--- config.mk ---
export PLATFORM = ihp-sg13g2
export DESIGN_NAME = matmul_sequencer
export DESIGN_NICKNAME = d
export VERILOG_FILES = /design/src/rtl/matmul_sequencer.sv
export SDC_FILE = /design/constraint.sdc
export NUM_CORES = 1
export LEC_CHECK = 0
export BUFFER_PORTS_ARGS = -buffer_cell sg13g2_buf_2
export CAP_MARGIN = 25
export CORE_ASPECT_RATIO = 0.7
export CORE_MARGIN = 24
export CORE_UTILIZATION = 53
export CTS_CLUSTER_DIAMETER = 200
export CTS_CLUSTER_SIZE = 4
export DETAILED_ROUTE_END_ITERATION = 10
export PLACE_DENSITY = 0.75
export RECOVER_POWER = 25
export SETUP_SLACK_MARGIN = 0.02
export SLEW_MARGIN = 20
export SYNTH_ARGS = -nofsm -noshare
export SYNTH_HDL_FRONTEND = slang
export SYNTH_SLANG_ARGS = --single-unit
--- constraint.sdc ---
create_clock -name clk -period 2.3 [get_ports clk]
set_clock_uncertainty 0.05 [all_clocks]
set_input_delay 0.23 -clock clk [delete_from_list [all_inputs] [get_ports clk]]
set_output_delay 0.23 -clock clk [all_outputs]
set_load 0.02 [all_outputs]
--- src/rtl/matmul_sequencer.sv ---
// matmul_sequencer: walks the (i, j, k) loop nest of an NxN matrix multiply.
// Each cycle it issues one operand-RAM read. The MAC enable/clear and the
// result-RAM write strobes follow one and two cycles behind that read.
// Optional busy-cycle counter: define MATMUL_SEQ_PERF_EN to build it.
module matmul_sequencer #(
    parameter int MAX_SIZE = 10,
    parameter int ADDR_W   = $clog2(MAX_SIZE * MAX_SIZE)
) (
    input  logic              clk,
    input  logic              rst_n,
    input  logic              start,
    input  logic [7:0]        size,
    input  logic              abort,
    output logic              busy,
    output logic              done,
    output logic              err,
    output logic              rd_en,
    output logic [ADDR_W-1:0] a_addr,
    output logic [ADDR_W-1:0] b_addr,
    output logic              acc_en,
    output logic              acc_clr,
    output logic              r_we,
    output logic [ADDR_W-1:0] r_addr,
    output logic [15:0]       perf_cycles
);

    localparam int CNT_W = $clog2(MAX_SIZE + 1);

    typedef enum logic [1:0] {S_IDLE, S_RUN, S_DRAIN, S_DONE} state_t;

    state_t             state_q, state_d;
    logic [CNT_W-1:0]   n_q, n_d, i_q, i_d, j_q, j_d, k_q, k_d;
    logic [ADDR_W-1:0]  ibase_q, ibase_d, kbase_q, kbase_d;
    logic               drain_q, drain_d, err_q, err_d;
    logic               size_ok, start_ok, k_last, j_last, i_last, kill;

    // Pipeline tags that travel with each issued (i, j, k)
    logic               vld_p1, clr_p1, last_p1, we_p2;
    logic [ADDR_W-1:0]  raddr_p1, raddr_p2;

    assign size_ok  = ({24'd0, size} >= 32'd2) && ({24'd0, size} <= 32'(MAX_SIZE));
    assign start_ok = (state_q == S_IDLE) && start && size_ok;
    assign k_last   = (k_q == n_q - CNT_W'(1));
    assign j_last   = (j_q == n_q - CNT_W'(1));
    assign i_last   = (i_q == n_q - CNT_W'(1));
    assign kill     = abort && ((state_q == S_RUN) || (state_q == S_DRAIN));

    assign rd_en    = (state_q == S_RUN);
    assign busy     = (state_q == S_RUN) || (state_q == S_DRAIN);
    assign done     = (state_q == S_DONE);
    assign err      = err_q;
    // Addresses come from row bases plus an offset; no multiplier is involved
    assign a_addr   = rd_en ? ibase_q + ADDR_W'(k_q) : '0;
    assign b_addr   = rd_en ? kbase_q + ADDR_W'(j_q) : '0;
    assign acc_en   = vld_p1;
    assign acc_clr  = vld_p1 && clr_p1;
    assign r_we     = we_p2;
    assign r_addr   = raddr_p2;

    // Next-state and loop-counter logic: k innermost, then j, then i
    always_comb begin
        state_d = state_q;
        n_d     = n_q;
        i_d     = i_q;
        j_d     = j_q;
        k_d     = k_q;
        ibase_d = ibase_q;
        kbase_d = kbase_q;
        drain_d = drain_q;
        err_d   = 1'b0;
        case (state_q)
            S_IDLE: begin
                if (start) begin
                    if (size_ok) begin
                        state_d = S_RUN;
                        n_d     = size[CNT_W-1:0];
                        i_d     = '0;
                        j_d     = '0;
                        k_d     = '0;
                        ibase_d = '0;
                        kbase_d = '0;
                    end else begin
                        err_d = 1'b1;
                    end
                end
            end
            S_RUN: begin
                if (abort) begin
                    state_d = S_IDLE;
                end else if (k_last) begin
                    k_d     = '0;
                    kbase_d = '0;
                    if (j_last) begin
                        j_d = '0;
                        if (i_last) begin
                            i_d     = '0;
                            ibase_d = '0;
                            drain_d = 1'b0;
                            state_d = S_DRAIN;
                        end else begin
                            i_d     = i_q + CNT_W'(1);
                            ibase_d = ibase_q + ADDR_W'(n_q);
                        end
                    end else begin
                        j_d = j_q + CNT_W'(1);
                    end
                end else begin
                    k_d     = k_q + CNT_W'(1);
                    kbase_d = kbase_q + ADDR_W'(n_q);
                end
            end
            S_DRAIN: begin
                if (abort) begin
                    state_d = S_IDLE;
                end else if (drain_q) begin
                    state_d = S_DONE;
                end else begin
                    drain_d = 1'b1;
                end
            end
            default: begin
                state_d = S_IDLE;
            end
        endcase
    end

    // State, size and loop-counter registers
    always_ff @(posedge clk or negedge rst_n) begin
        if (!rst_n) begin
            state_q <= S_IDLE;
            n_q     <= '0;
            i_q     <= '0;
            j_q     <= '0;
            k_q     <= '0;
            ibase_q <= '0;
            kbase_q <= '0;
            drain_q <= 1'b0;
            err_q   <= 1'b0;
        end else begin
            state_q <= state_d;
            n_q     <= n_d;
            i_q     <= i_d;
            j_q     <= j_d;
            k_q     <= k_d;
            ibase_q <= ibase_d;
            kbase_q <= kbase_d;
            drain_q <= drain_d;
            err_q   <= err_d;
        end
    end

    // Issue -> stage 1 (accumulate) -> stage 2 (write); abort squashes in-flight strobes
    always_ff @(posedge clk or negedge rst_n) begin
        if (!rst_n) begin
            vld_p1   <= 1'b0;
            clr_p1   <= 1'b0;
            last_p1  <= 1'b0;
            raddr_p1 <= '0;
            we_p2    <= 1'b0;
            raddr_p2 <= '0;
        end else begin
            vld_p1   <= rd_en && !kill;
            clr_p1   <= (k_q == '0);
            last_p1  <= k_last;
            raddr_p1 <= ibase_q + ADDR_W'(j_q);
            we_p2    <= vld_p1 && last_p1 && !kill;
            raddr_p2 <= raddr_p1;
        end
    end

`ifdef MATMUL_SEQ_PERF_EN
    logic [15:0] perf_q;

    // Busy-cycle counter: cleared by an accepted start, saturates, holds when idle
    always_ff @(posedge clk or negedge rst_n) begin
        if (!rst_n) begin
            perf_q <= '0;
        end else if (start_ok) begin
            perf_q <= '0;
        end else if (busy && (perf_q != 16'hFFFF)) begin
            perf_q <= perf_q + 16'd1;
        end
    end

    assign perf_cycles = perf_q;
`else
    logic unused_start_ok;
    assign unused_start_ok = start_ok;
    assign perf_cycles     = '0;
`endif

endmodule

# Yosys cells after proc, flatten, opt, wreduce, memory -nomap -nowiden
# Index checks and enable logic that the tools add are counted.
# classes
add_sub_neg	9
order_cmp	2
n_eq_ne	17
mux	44
reduce_logical	18
# op_table
op	count
7-bit two-way mux	10
4-bit two-way mux	11
7-bit by 4-bit adder with 7-bit output	5
7-bit case mux with 2 select lines	2
4-bit case mux with 2 select lines	3
6-bit AND reduction	3
2-bit two-way mux	8
4-bit by 1-bit adder with 4-bit output (second input constant)	3
4-bit equality test	3
3-bit by 2-bit inequality test with 1-bit output (second input constant)	3
8-bit by 2-bit >= comparator with 1-bit output (second input constant)	1
8-bit by 4-bit <= comparator with 1-bit output (second input constant)	1
1-bit two-way mux	8
2-bit inequality test (second input constant)	4
1-bit logical AND	6
2-bit by 1-bit inequality test with 1-bit output (second input constant)	3
2-bit case mux with 3 select lines	1
5-bit AND reduction	1
2-bit equality test (second input constant)	2
4-bit zero test	1
4-bit AND reduction	1
2-bit nonzero test	2
4-bit by 1-bit subtractor with 4-bit output (second input constant)	1
3-bit inequality test (second input constant)	1
other kinds (6)	6
# totals
reg_bits	52
in_bits	12
output_inout_bits	44
elab_cells	105

# Logic depth before layout (Yosys ltp)
# Gate-level depths: netlist of the first run.
# logic_depth
depth_word	7
depth_mapped	10
depth_no_buf	7

# Worst setup path before layout of the first run
# OpenSTA, ideal clock, no wires.
# synth_path
path_type	flip-flop to output port
startpoint	reg kbase_q[0]
endpoint	out b_addr[4]
arrival_time_ns	1.176
required_ns	2.020
path_slack_ns	0.844
stages_incl_launch_ff	9
n_path_buf	2
cell_sequence	dfrbpq_1 buf_1 a21oi_1 o21ai_1 o21ai_1 buf_1 a21oi_1 a21oi_1 nor3_1
# synth_via
elab_chain_cells	2
# synth_rtl
item	line	source
start, declared	33	logic [ADDR_W-1:0] ibase_q, ibase_d, kbase_q, kbase_d;
start signal, assigned	146	kbase_q <= kbase_d;
7-bit by 4-bit adder with 7-bit output	54	assign b_addr = rd_en ? kbase_q + ADDR_W'(j_q) : '0;
7-bit two-way mux	54	
end, declared	19	output logic [ADDR_W-1:0] b_addr,
# No other way between the ends.

# Worst setup path after layout of the first run
# layout_path
startpoint	reg j_q[0]
endpoint	out b_addr[4]
# layout_via
elab_chain_cells	2
# layout_rtl
item	line	source
start, declared	32	logic [CNT_W-1:0] n_q, n_d, i_q, i_d, j_q, j_d, k_q, k_d;
start signal, assigned	143	j_q <= j_d;
7-bit by 4-bit adder with 7-bit output	54	
7-bit two-way mux	54	
# No other way between the ends.

==> run summary, run 1 <==
status: completed
routed via count: 3210
Vias per Instance: 6.38
io pins: 56
Area growth syn-to-layout: 4.12%
reg2reg start: n_q[0]$_DFFE_PN0P_
CP endpoint: b_addr[4]
Die Y: 142 um
PwrDens: 423 nW/um2
clk buf depth: 2
synthesized flop and latch total: 52
Primary FF master, synth: dfrbpq_1
internal reg-to-reg setup slack: 330 ps
post-route minimum period: 2020 ps
Inserted Diodes: 0
endpoint type of the worst setup path: output port
initial antenna violation count: 0
setup ws final: 279 ps
CP Launch Type: flop
critical path arrival: 1740 ps
# nets final: 513
Hold Buf Count CTS: 0
largest net degree at the start of global routing: 9
worst r2r path cells: 8
final wirelength: 13200 um
largest cells by area after synthesis: dfrbpq_1 (38%), xnor2_1 (6.7%), o21ai_1 (4.3%), buf_1 (3.7%), nor2_1 (3.6%)
Skew-Pair Late Insertion Delay: 240 ps
share of layout cells above drive strength 1: 0.113
setup tns final: 0 ps
die area: 26000 um2
max-fanout violation count: 0
period utilisation layout: 0.879
CTS tree: built
row count: 24
Remaining Overflow, GRT: 0
Max Cap Violations: 0
number of global-route vias before repair: 3276
# fillers: 674
reg2reg end: ibase_q[0]$_DFFE_PN0P_
sequential area share after synthesis: 0.378
ANT nets after route: 0
Yosys cell types: 37
1st-iter DRT viols: 273
Setup-failing EPs final: 0
top-area cell type share of the netlist area: 0.378
critical path peak fanout: 8
post-placement setup slack: 392 ps
H-tree depth: 3
number of CTS-inserted buffers: 9
commonest non-fill, non-tap cell in the layout: dfrbpq_1
mapped cell area: 6730 um2
Max IR drop VDD: 3800 uV
max frequency: 495 MHz
clock slew seen by the registers of the worst setup and hold paths: 50 ps
cell count after synthesis: 457
first-pass GRT wire length: 20700 um
initial core utilization: 0.552
gp weighted congestion: 0.568
Port Buf Inserts: 39
gr usage total: 0.0686
Placeable Area: 12200 um2
Mean Syn Cell Area: 14.7 um2
most frequent cells in the layout: dfrbpq_1 (52), buf_2 (40), buf_1 (35)
hpwl dp: 10500 um
WL/cell: 26.2 um
post-CTS resize count: 0
Critical Path RT: 2020 ps
Critical Path Start: j_q[0]$_DFFE_PN0P_
DRT Pass-1 Iters: 4
tap cells: 0
Slew Viols, Final: 0
clk root buf: buf_4
post-CTS setup buffers: 0
area leader, netlist: dfrbpq_1
DRC Markers: 0
Slew Limit Headroom: 0.861
RSZ-0062 raised after global routing: false
Slew @ Worst Pin: 348 ps
die width: 183 um
Crit Path Class: flop to output port
final hold vios: 0
Leakage: 0.356 uW
Hold Crit Class: primary input to flop
clock sink total: 52
YS warnings: 1
kinds of logic after synthesis:
group	Yosys count	synth area share
buffers and inverters	82	0.109
and+or+nand+nor	172	0.236
DFF	52	0.378
other	1	0.00108
AOI/OAI and AO/OA	94	0.147
muxes	13	0.0350
xor gates and xnor gates	43	0.0927
worst max-delay path: stages, from the launching register on:
cell	delay, ps
dfrbpq_1	250
buf_1	190
a21oi_1	100
o21ai_1	210
o21ai_1	210
a21oi_1	200
a21oi_1	100
nor3_1	110
buf_2	130
per-layer routing:
layer   up-vias  GRT usage  wire length, um
Metal5        -          0                0
Metal1     1658          -                -
Metal4        0   0.000531              463
Metal2     1460      0.163             6460
Metal3       92      0.116             6280
synth_stat cells, types with 2 or more instances:
cell type and count:
a21o_1 11, buf_2 12, buf_8 6, buf_1 34, inv_1 25, nand4_1 15
a21oi_1 26, buf_4 4, a221oi_1 13, nand3b_1 5, nand2_1 26, or4_1 2
and2_1 18, dfrbpq_1 52, and4_1 2, nor2b_1 8, xor2_1 12, nor3_2 2
nand3_1 22, nand2b_1 7, nor4_1 6, xnor2_1 31, nor2_1 33, a21oi_2 2
o21ai_1 32, or2_1 8, nor3_1 9, and3_1 4, a22oi_1 10, mux2_1 13
state kept, by name, summed over array words and instances (netlist names):
| name | cells |
|---|---|
| ibase_q | 7 |
| kbase_q | 7 |
| r_addr | 7 |
| raddr_p1 | 7 |
| i_q | 4 |
| j_q | 4 |
| k_q | 4 |
| n_q | 4 |
| state_q | 2 |
| acc_en | 1 |
| clr_p1 | 1 |
| drain_q | 1 |
| err | 1 |
| last_p1 | 1 |
| r_we | 1 |
worst min path at each step:
stage                     depth (start not counted)             startpoint             endpoint
after global routing                              2                  abort       r_we$_DFF_PN0_
after global placement                            0  raddr_p1[4]$_DFF_PN0_  r_addr[4]$_DFF_PN0_
after floorplan                                   0  raddr_p1[0]$_DFF_PN0_  r_addr[0]$_DFF_PN0_
final                                             2                  abort       r_we$_DFF_PN0_
after detailed placement                          0  raddr_p1[3]$_DFF_PN0_  r_addr[3]$_DFF_PN0_
after CTS                                         2                  abort       r_we$_DFF_PN0_
where the power goes:
group,switching (uW),internal (uW)
registers,159,1580
clock network,196,150
logic,507,372
total,862,2100
cell type report:
class                      instances  area, um2  share of cell area
timing repair buffer              75        617              0.0880
tie                               16        116              0.0166
clock buffer                       9        131              0.0186
inverter                          25        136              0.0194
clock inverter                     4       21.8             0.00311
sequential                        52       2550               0.363
multi-input combinational        322       3440               0.491
through the flow:
stage	hold slack, ps	instance area, um2	cells	total power (uW)	util
final	105	7010	503	2960	0.575
after floorplan	134	6840	472	2440	-
after global placement	134	6860	490	2590	0.563
after CTS	97.3	7010	503	2970	0.575
after detailed placement	134	6860	490	2630	0.563
after global routing	94.7	7010	503	3120	0.575
No activity file was read; power rests on OpenSTA's default activity.
==> run 2: changes to the inputs <==
PLACE_DENSITY = 0.78   (was 0.75)
clock period = 1.7 ns   (was 2.3 ns; I/O delays follow)
==> run 2 against run 1 <==
Against the previous run: the flow now finishes with violations (negative setup slack); critical endpoint is now a_addr[6]; combinational power up 49%; largest cell class unchanged; global-route usage up 0.32 points; critical path depth up 2; non-clock buffer count up 49; die area unchanged.
==> run summary, run 2 (synthesis gave the netlist of run 1 again) <==
most frequent cells in the layout: buf_1 (73), buf_2 (48), dfrbpq_1 (43)
Worst Path Buf+Inv: 4 (+2)
Hold Crit Class: primary input to flop
DRT Pass-1 Iters: 4 (unchanged)
tap cells: 0 (unchanged)
initial core utilization: 0.552 (unchanged)
hpwl dp: 10800 um (+3.1%)
CTS tree: built
design area: 7520 um2 (+7.2%)
RSZ-0062 raised after global routing: true
Cell Int Power: 2910 uW (+38%)
Placeable Area: 12200 um2 (unchanged)
gp weighted congestion: 0.550 (-3.1%)
# fillers: 657 (-2.5%)
worst-path cell chain: buf_1 -> nand3_1 -> o21ai_1 -> buf_2 -> o21ai_1 -> buf_2 -> a21oi_2 -> o21ai_1 -> nand4_1 -> buf_2
violated checks: negative setup slack
PwrDens: 549 nW/um2 (+30%)
clk root buf: buf_4
Critical Path Start: ibase_q[0]$_DFFE_PN0P_
Psw: 1220 uW (+42%)
Worst path depth: 10 (+2)
critical path peak fanout: 5 (-3)
number of global-route vias before repair: 3351 (+2.3%)
final wirelength: 14100 um (+6.6%)
clk buf depth: 2 (unchanged)
DRC Markers: 0 (unchanged)
initial antenna violation count: 0 (unchanged)
post-route minimum period: 1710 ps
endpoint type of the worst setup path: output port
CP max-delay cell: dfrbpq_2
final hold vios: 0 (unchanged)
Remaining Overflow, GRT: 0 (unchanged)
Hold Buf Count CTS: 0 (unchanged)
H-tree depth: 3 (unchanged)
ANT nets after route: 0 (unchanged)
hold_sp: abort
first-pass GRT wire length: 21500 um (+3.9%)
Port Buf Inserts: 39 (unchanged)
Sw Ratio: 0.296 (+0.00517)
Gate power share: 0.316 (+0.019)
WL/cell: 25.5 um (-2.8%)
slowest cell delay on critical path: 210 ps (-40 ps)
Hold Path Depth: 2 (unchanged)
Critical Path RT: 1480 ps (-540 ps)
Max IR drop VDD: 5940 uV (+56%)
Area growth syn-to-layout: 11.7%
# nets final: 562 (+9.6%)
Vias per Instance: 6.35 (-0.56%)
Skew-Pair Late Insertion Delay: 230 ps (about the same)
worst r2r path cells: 9 (+1)
reg2reg start: n_q[2]$_DFFE_PN0P_
Slew Viols, Final: 0 (unchanged)
die width: 183 um (unchanged)
commonest non-fill, non-tap cell in the layout: buf_1
Inserted Diodes: 0 (unchanged)
row count: 24 (unchanged)
post-placement setup slack: 30.2 ps (-362 ps)
clock sink total: 52 (unchanged)
setup ws final: -10.1 ps (-289 ps)
Die Y: 142 um (unchanged)
period utilisation layout: 1.01
part of the power in registers: 0.570 (-0.017)
clock slew seen by the registers of the worst setup and hold paths: 50 ps (about the same)
clock share of power: 0.114 (-0.003)
critical path arrival: 1490 ps (-250 ps)
gr usage total: 0.0717 (+0.00316)
Leakage: 0.326 uW (-8.3%)
routed via count: 3503 (+9.1%)
Setup-failing EPs final: 1 (+1)
Max Cap Violations: 0 (unchanged)
io pins: 56 (unchanged)
Multi-input gate area: 3520 um2 (+2.3%)
placed cell area: 7000 um2 (+2.0%)
number of CTS-inserted buffers: 9 (unchanged)
max frequency: 585 MHz
max-fanout violation count: 0 (unchanged)
CP top delay family: buffers and inverters
Reg area: 2560 um2 (+0.64%)
1st-iter DRT viols: 283 (+3.7%)
Slew Limit Headroom: 0.884 (+0.0231)
share of layout cells above drive strength 1: 0.168 (+0.0552)
Slew @ Worst Pin: 290 ps (-58.0 ps)
Crit Path Class: flop to output port
CP Launch Type: flop
die area: 26000 um2 (unchanged)
status: complete, but fails checks
largest net degree at the start of global routing: 9 (unchanged)
==> run 2: cell count changes in the layout (fill, tap and decap cells not counted), moves of 7 or more <==
cell,delta
a21oi_2,+7
dfrbpq_2,+9
a21oi_1,-7
dfrbpq_1,-9
buf_2,+8
buf_1,+38
==> run 2: worst paths after layout <==
check                                              end  slack [ps]
worst max register to register  ibase_q[6]$_DFFE_PN0P_          70
min in group asynchronous       ibase_q[4]$_DFFE_PN0P_         210
worst min-delay path                    r_we$_DFF_PN0_          50
max in group asynchronous       kbase_q[0]$_DFFE_PN0P_         820
worst max-delay path                         a_addr[6]         -10
worst min register to register     r_addr[6]$_DFF_PN0_         150
==> run 2: metrics by stage <==
| step | cells | total power, uW | utilization | setup TNS (ps) | hold slack (ps) |
|---|---|---|---|---|---|
| finish | 552 | 4130 | 0.617 | -10.1 | 47.0 |
| global route | 552 | 4340 | 0.617 | -579 | 25.2 |
| CTS | 536 | 4080 | 0.598 | 0 | 31.7 |
| detailed placement | 506 | 3590 | 0.574 | 0 | 136 |
| global placement | 506 | 3530 | 0.574 | 0 | 134 |
| floorplan | 472 | 3300 | - | 0 | 134 |
==> run 2: final cells by class <==
type	count	share of cell area
inverters	25	0.0186
repair buffers	124	0.137
tie cells	16	0.0154
flip-flops and latches	52	0.341
clock buffers	9	0.0174
multi-input cells	322	0.468
clock inverters	4	0.00290
==> run 2: per-layer routing <==
layer	wire, um	up-vias	part of all wire	GRT usage
Metal1	-	1763	-	-
Metal2	6770	1586	0.48	0.174
Metal3	6470	150	0.46	0.116
Metal4	830	4	0.059	0.00354
Metal5	9	-	0.00064	0.000539
==> run 2: repair_timing <==
action | CTS | global route
endpoints found under the setup margin | 8 | 36
pin swaps | 7 | 15
resized for setup | 9 | 23
setup buffers | 17 | 19
==> run 2: power groups by stage <==
stage / registers [uW] / clock network (uW) / logic (uW)
finish: 2350 / 469 / 1310
global route: 2380 / 532 / 1420
CTS: 2350 / 486 / 1240
detailed placement: 2370 / 0 / 1210
global placement: 2360 / 0 / 1170
floorplan: 2280 / 0 / 1030
==> run 3: changes to the inputs <==
ABC_AREA = 1   (was unset)
CORE_UTILIZATION = 52   (was 53)
==> run 3 against run 2 <==
Against the previous run: the flow now finishes without violations; die area is 9.5% lower; utilization is 0.31 points higher; synthesized cell count is 8.8% lower; via count is 23% lower; critical path depth is 2 higher; largest cell class unchanged; non-clock buffer count is 43 lower; cell count is 9.6% lower; sequential share of layout area is 5.7 points higher; design area is 14% lower; first-iteration DRC count is 45% lower; global-route usage is 0.93 points lower; clock power hardly changed.
==> run summary, run 3 <==
status: completed
internal reg-to-reg setup slack: 210 ps (+140 ps)
placed cell count: 469 (-7.3%)
clock share of power: 0.102 (-0.012)
Port Buf Inserts: 39 (unchanged)
clock sink total: 52 (unchanged)
commonest non-fill, non-tap cell in the layout: nand2_1
most frequent cells after synthesis: nand2_1 (108), dfrbpq_1 (52), inv_1 (44)
gp weighted congestion: 0.505 (-8.3%)
critical path peak fanout: 5 (unchanged)
initial core utilization: 0.549 (-0.00297)
RSZ-0062 raised after global routing: true
die width: 173 um (-5.1%)
Area growth syn-to-layout: 12.8%
Hold Crit Class: primary input to flop
WL/cell: 22.2 um (-13%)
max-fanout violation count: 0 (unchanged)
CP Launch Type: flop
reg2reg start: state_q[0]$_DFFE_PN0P_
Primary FF master, synth: dfrbpq_1
first-pass GRT wire length: 16800 um (-22%)
Placeable Area: 10400 um2 (-15%)
number of CTS-inserted buffers: 9 (unchanged)
Critical Path RT: 1480 ps (about the same)
Slew Viols, Final: 0 (unchanged)
initial antenna violation count: 0 (unchanged)
Crit Path Class: flop to output port
clk root buf: buf_4
Slew @ Worst Pin: 245 ps (-45.1 ps)
clk buf depth: 2 (unchanged)
Max Cap Violations: 0 (unchanged)
endpoint type of the worst setup path: output port
Multi-input gate area: 2680 um2 (-24%)
Reg area: 2570 um2 (+0.21%)
CTS tree: built
# fillers: 570 (-13%)
area leader, netlist: dfrbpq_1
Setup-failing EPs final: 0 (-1)
routed via count: 2709 (-23%)
tap cells: 0 (unchanged)
PwrDens: 707 nW/um2 (+29%)
sequential area share after synthesis: 0.445 (+0.0668)
Yosys cell types: 29 (-22%)
# nets final: 509 (-9.4%)
gr usage total: 0.0624 (-0.00934)
final hold vios: 0 (unchanged)
reg2reg end: kbase_q[6]$_DFFE_PN0P_
worst r2r path cells: 10 (+1)
Slew Limit Headroom: 0.902 (+0.0180)
largest cells by area after synthesis: dfrbpq_1 (45%), nand2_1 (14%), xor2_1 (6.6%), nor2_1 (4.8%), inv_1 (4.2%)
Sw Ratio: 0.328 (+0.0322)
Psw: 1500 uW (+23%)
Mean Syn Cell Area: 13.7 um2 (-6.9%)
most frequent cell after synthesis: nand2_1
part of the power in registers: 0.535 (-0.035)
Leakage: 0.273 uW (-16%)
cell count after synthesis: 417 (-8.8%)
YS warnings: 1 (unchanged)
Remaining Overflow, GRT: 0 (unchanged)
Critical Path Start: ibase_q[1]$_DFFE_PN0P_
Die Y: 136 um (-4.6%)
row count: 22 (-8.3%)
final wirelength: 11100 um (-21%)
H-tree depth: 3 (unchanged)
number of global-route vias before repair: 2686 (-20%)
DRC Markers: 0 (unchanged)
hpwl dp: 8780 um (-19%)
clock slew seen by the registers of the worst setup and hold paths: 50 ps (about the same)
Cell Int Power: 3060 uW (+5.5%)
setup tns final: 0 ps (+10.1 ps)
post-route minimum period: 1570 ps (-145 ps)
Vias per Instance: 5.43 (-14%)
io pins: 56 (unchanged)
1st-iter DRT viols: 155 (-45%)
share of layout cells above drive strength 1: 0.170 (+0.00186)
top-area cell type share of the netlist area: 0.445 (+0.0668)
DRT Pass-1 Iters: 4 (unchanged)
max frequency: 639 MHz (+9.3%)
synthesized flop and latch total: 52 (unchanged)
ANT nets after route: 0 (unchanged)
largest net degree at the start of global routing: 9 (unchanged)
period utilisation layout: 0.921 (-0.0852)
CP endpoint: a_addr[6]
Inserted Diodes: 0 (unchanged)
die area: 23500 um2 (-9.5%)
Max IR drop VDD: 11200 uV (+88%)
critical path arrival: 1350 ps (-140 ps)
most frequent cells in the layout: nand2_1 (103), inv_1 (48), dfrbpq_1 (40), buf_2 (40), buf_1 (39)
mapped cell area: 5720 um2 (-15%)
Gate power share: 0.363 (+0.047)
Skew-Pair Late Insertion Delay: 230 ps (about the same)
Layout Cells excl Fill: 499 (-9.6%)
-- run 3: cell count changes after synthesis, moves of 13 or more --
cell      previous run  this run
a221oi_1            13         0
xnor2_1             31        11
inv_1               25        44
and2_1              18         0
nand4_1             15         1
nand2_1             26       108
xor2_1              12        26
-- run 3: metrics by stage --
stage / hold slack [ps] / util / worst slack [ps] / instance area [um2] / total power [uW]
after floorplan: 134 / - / 272 / 5830 / 3560
after global placement: 134 / 0.587 / 70.7 / 6120 / 3920
after detailed placement: 134 / 0.587 / 85.1 / 6120 / 3980
after CTS: 43.6 / 0.603 / 7.08 / 6280 / 4450
after global routing: 52.3 / 0.620 / 4.13 / 6460 / 4830
final: 57.8 / 0.620 / 135 / 6460 / 4560
-- run 3: repair_timing --
action,4_1_cts,5_1_grt
cloned,0,0
hold buffers,0,0
pin swaps,1,4
setup buffers,0,17
setup endpoints to repair,4,11
gates resized for setup,6,13
-- run 3: layer usage --
metal	wire length [um]	vias to the layer above	track usage
Metal5	0	-	0
Metal1	-	1465	-
Metal3	5410	47	0.111
Metal2	5460	1197	0.142
Metal4	189	0	0
-- run 3: power groups by stage --
stage                     Sequential (uW)  Clock (uW)  Combinational, uW
after detailed placement             2480           0               1500
after global placement               2470           0               1450
after floorplan                      2370           0               1190
after CTS                            2470         480               1500
after global routing                 2470         524               1840
final                                2440         467               1660
-- run 3: critical path, cell delays in order, from the launching register on --
cell and delay, ps:
dfrbpq_2 220, xor2_1 140, nand2_2 80, nand2_2 50, nand2_2 50, nand2_1 50
nand2_1 70, nand2_1 70, nand2_2 70, nor2_2 70, nor2_1 40, nor3_1 80
buf_2 120
-- run 3: final cells by class --
| type | count | area share |
|---|---|---|
| Multi-Input combinational cell | 291 | 0.415 |
| Sequential cell | 52 | 0.398 |
| Timing Repair Buffer | 81 | 0.106 |
| Inverter | 46 | 0.0399 |
| Clock buffer | 9 | 0.0202 |
| Tie cell | 16 | 0.0180 |
| Clock inverter | 4 | 0.00337 |
-- run 3: logic make-up after synthesis --
logic type | count (synthesis) | synth area share
and+or+nand+nor | 212 | 0.297
buffers and inverters | 73 | 0.0901
DFF | 52 | 0.445
AOI/OAI and AO/OA | 39 | 0.0625
xor gates and xnor gates | 37 | 0.0939
muxes | 3 | 0.00951
other | 1 | 0.00127
-- run 3: worst min-delay path by stage --
stage	startpoint	endpoint	slack, ps	cells after the start
floorplan	raddr_p1[0]$_DFF_PN0_	r_addr[0]$_DFF_PN0_	130	0
global placement	raddr_p1[3]$_DFF_PN0_	r_addr[3]$_DFF_PN0_	130	0
detailed placement	raddr_p1[4]$_DFF_PN0_	r_addr[4]$_DFF_PN0_	130	0
CTS	abort	r_we$_DFF_PN0_	40	2
global route	abort	r_we$_DFF_PN0_	50	2
finish	abort	r_we$_DFF_PN0_	60	2
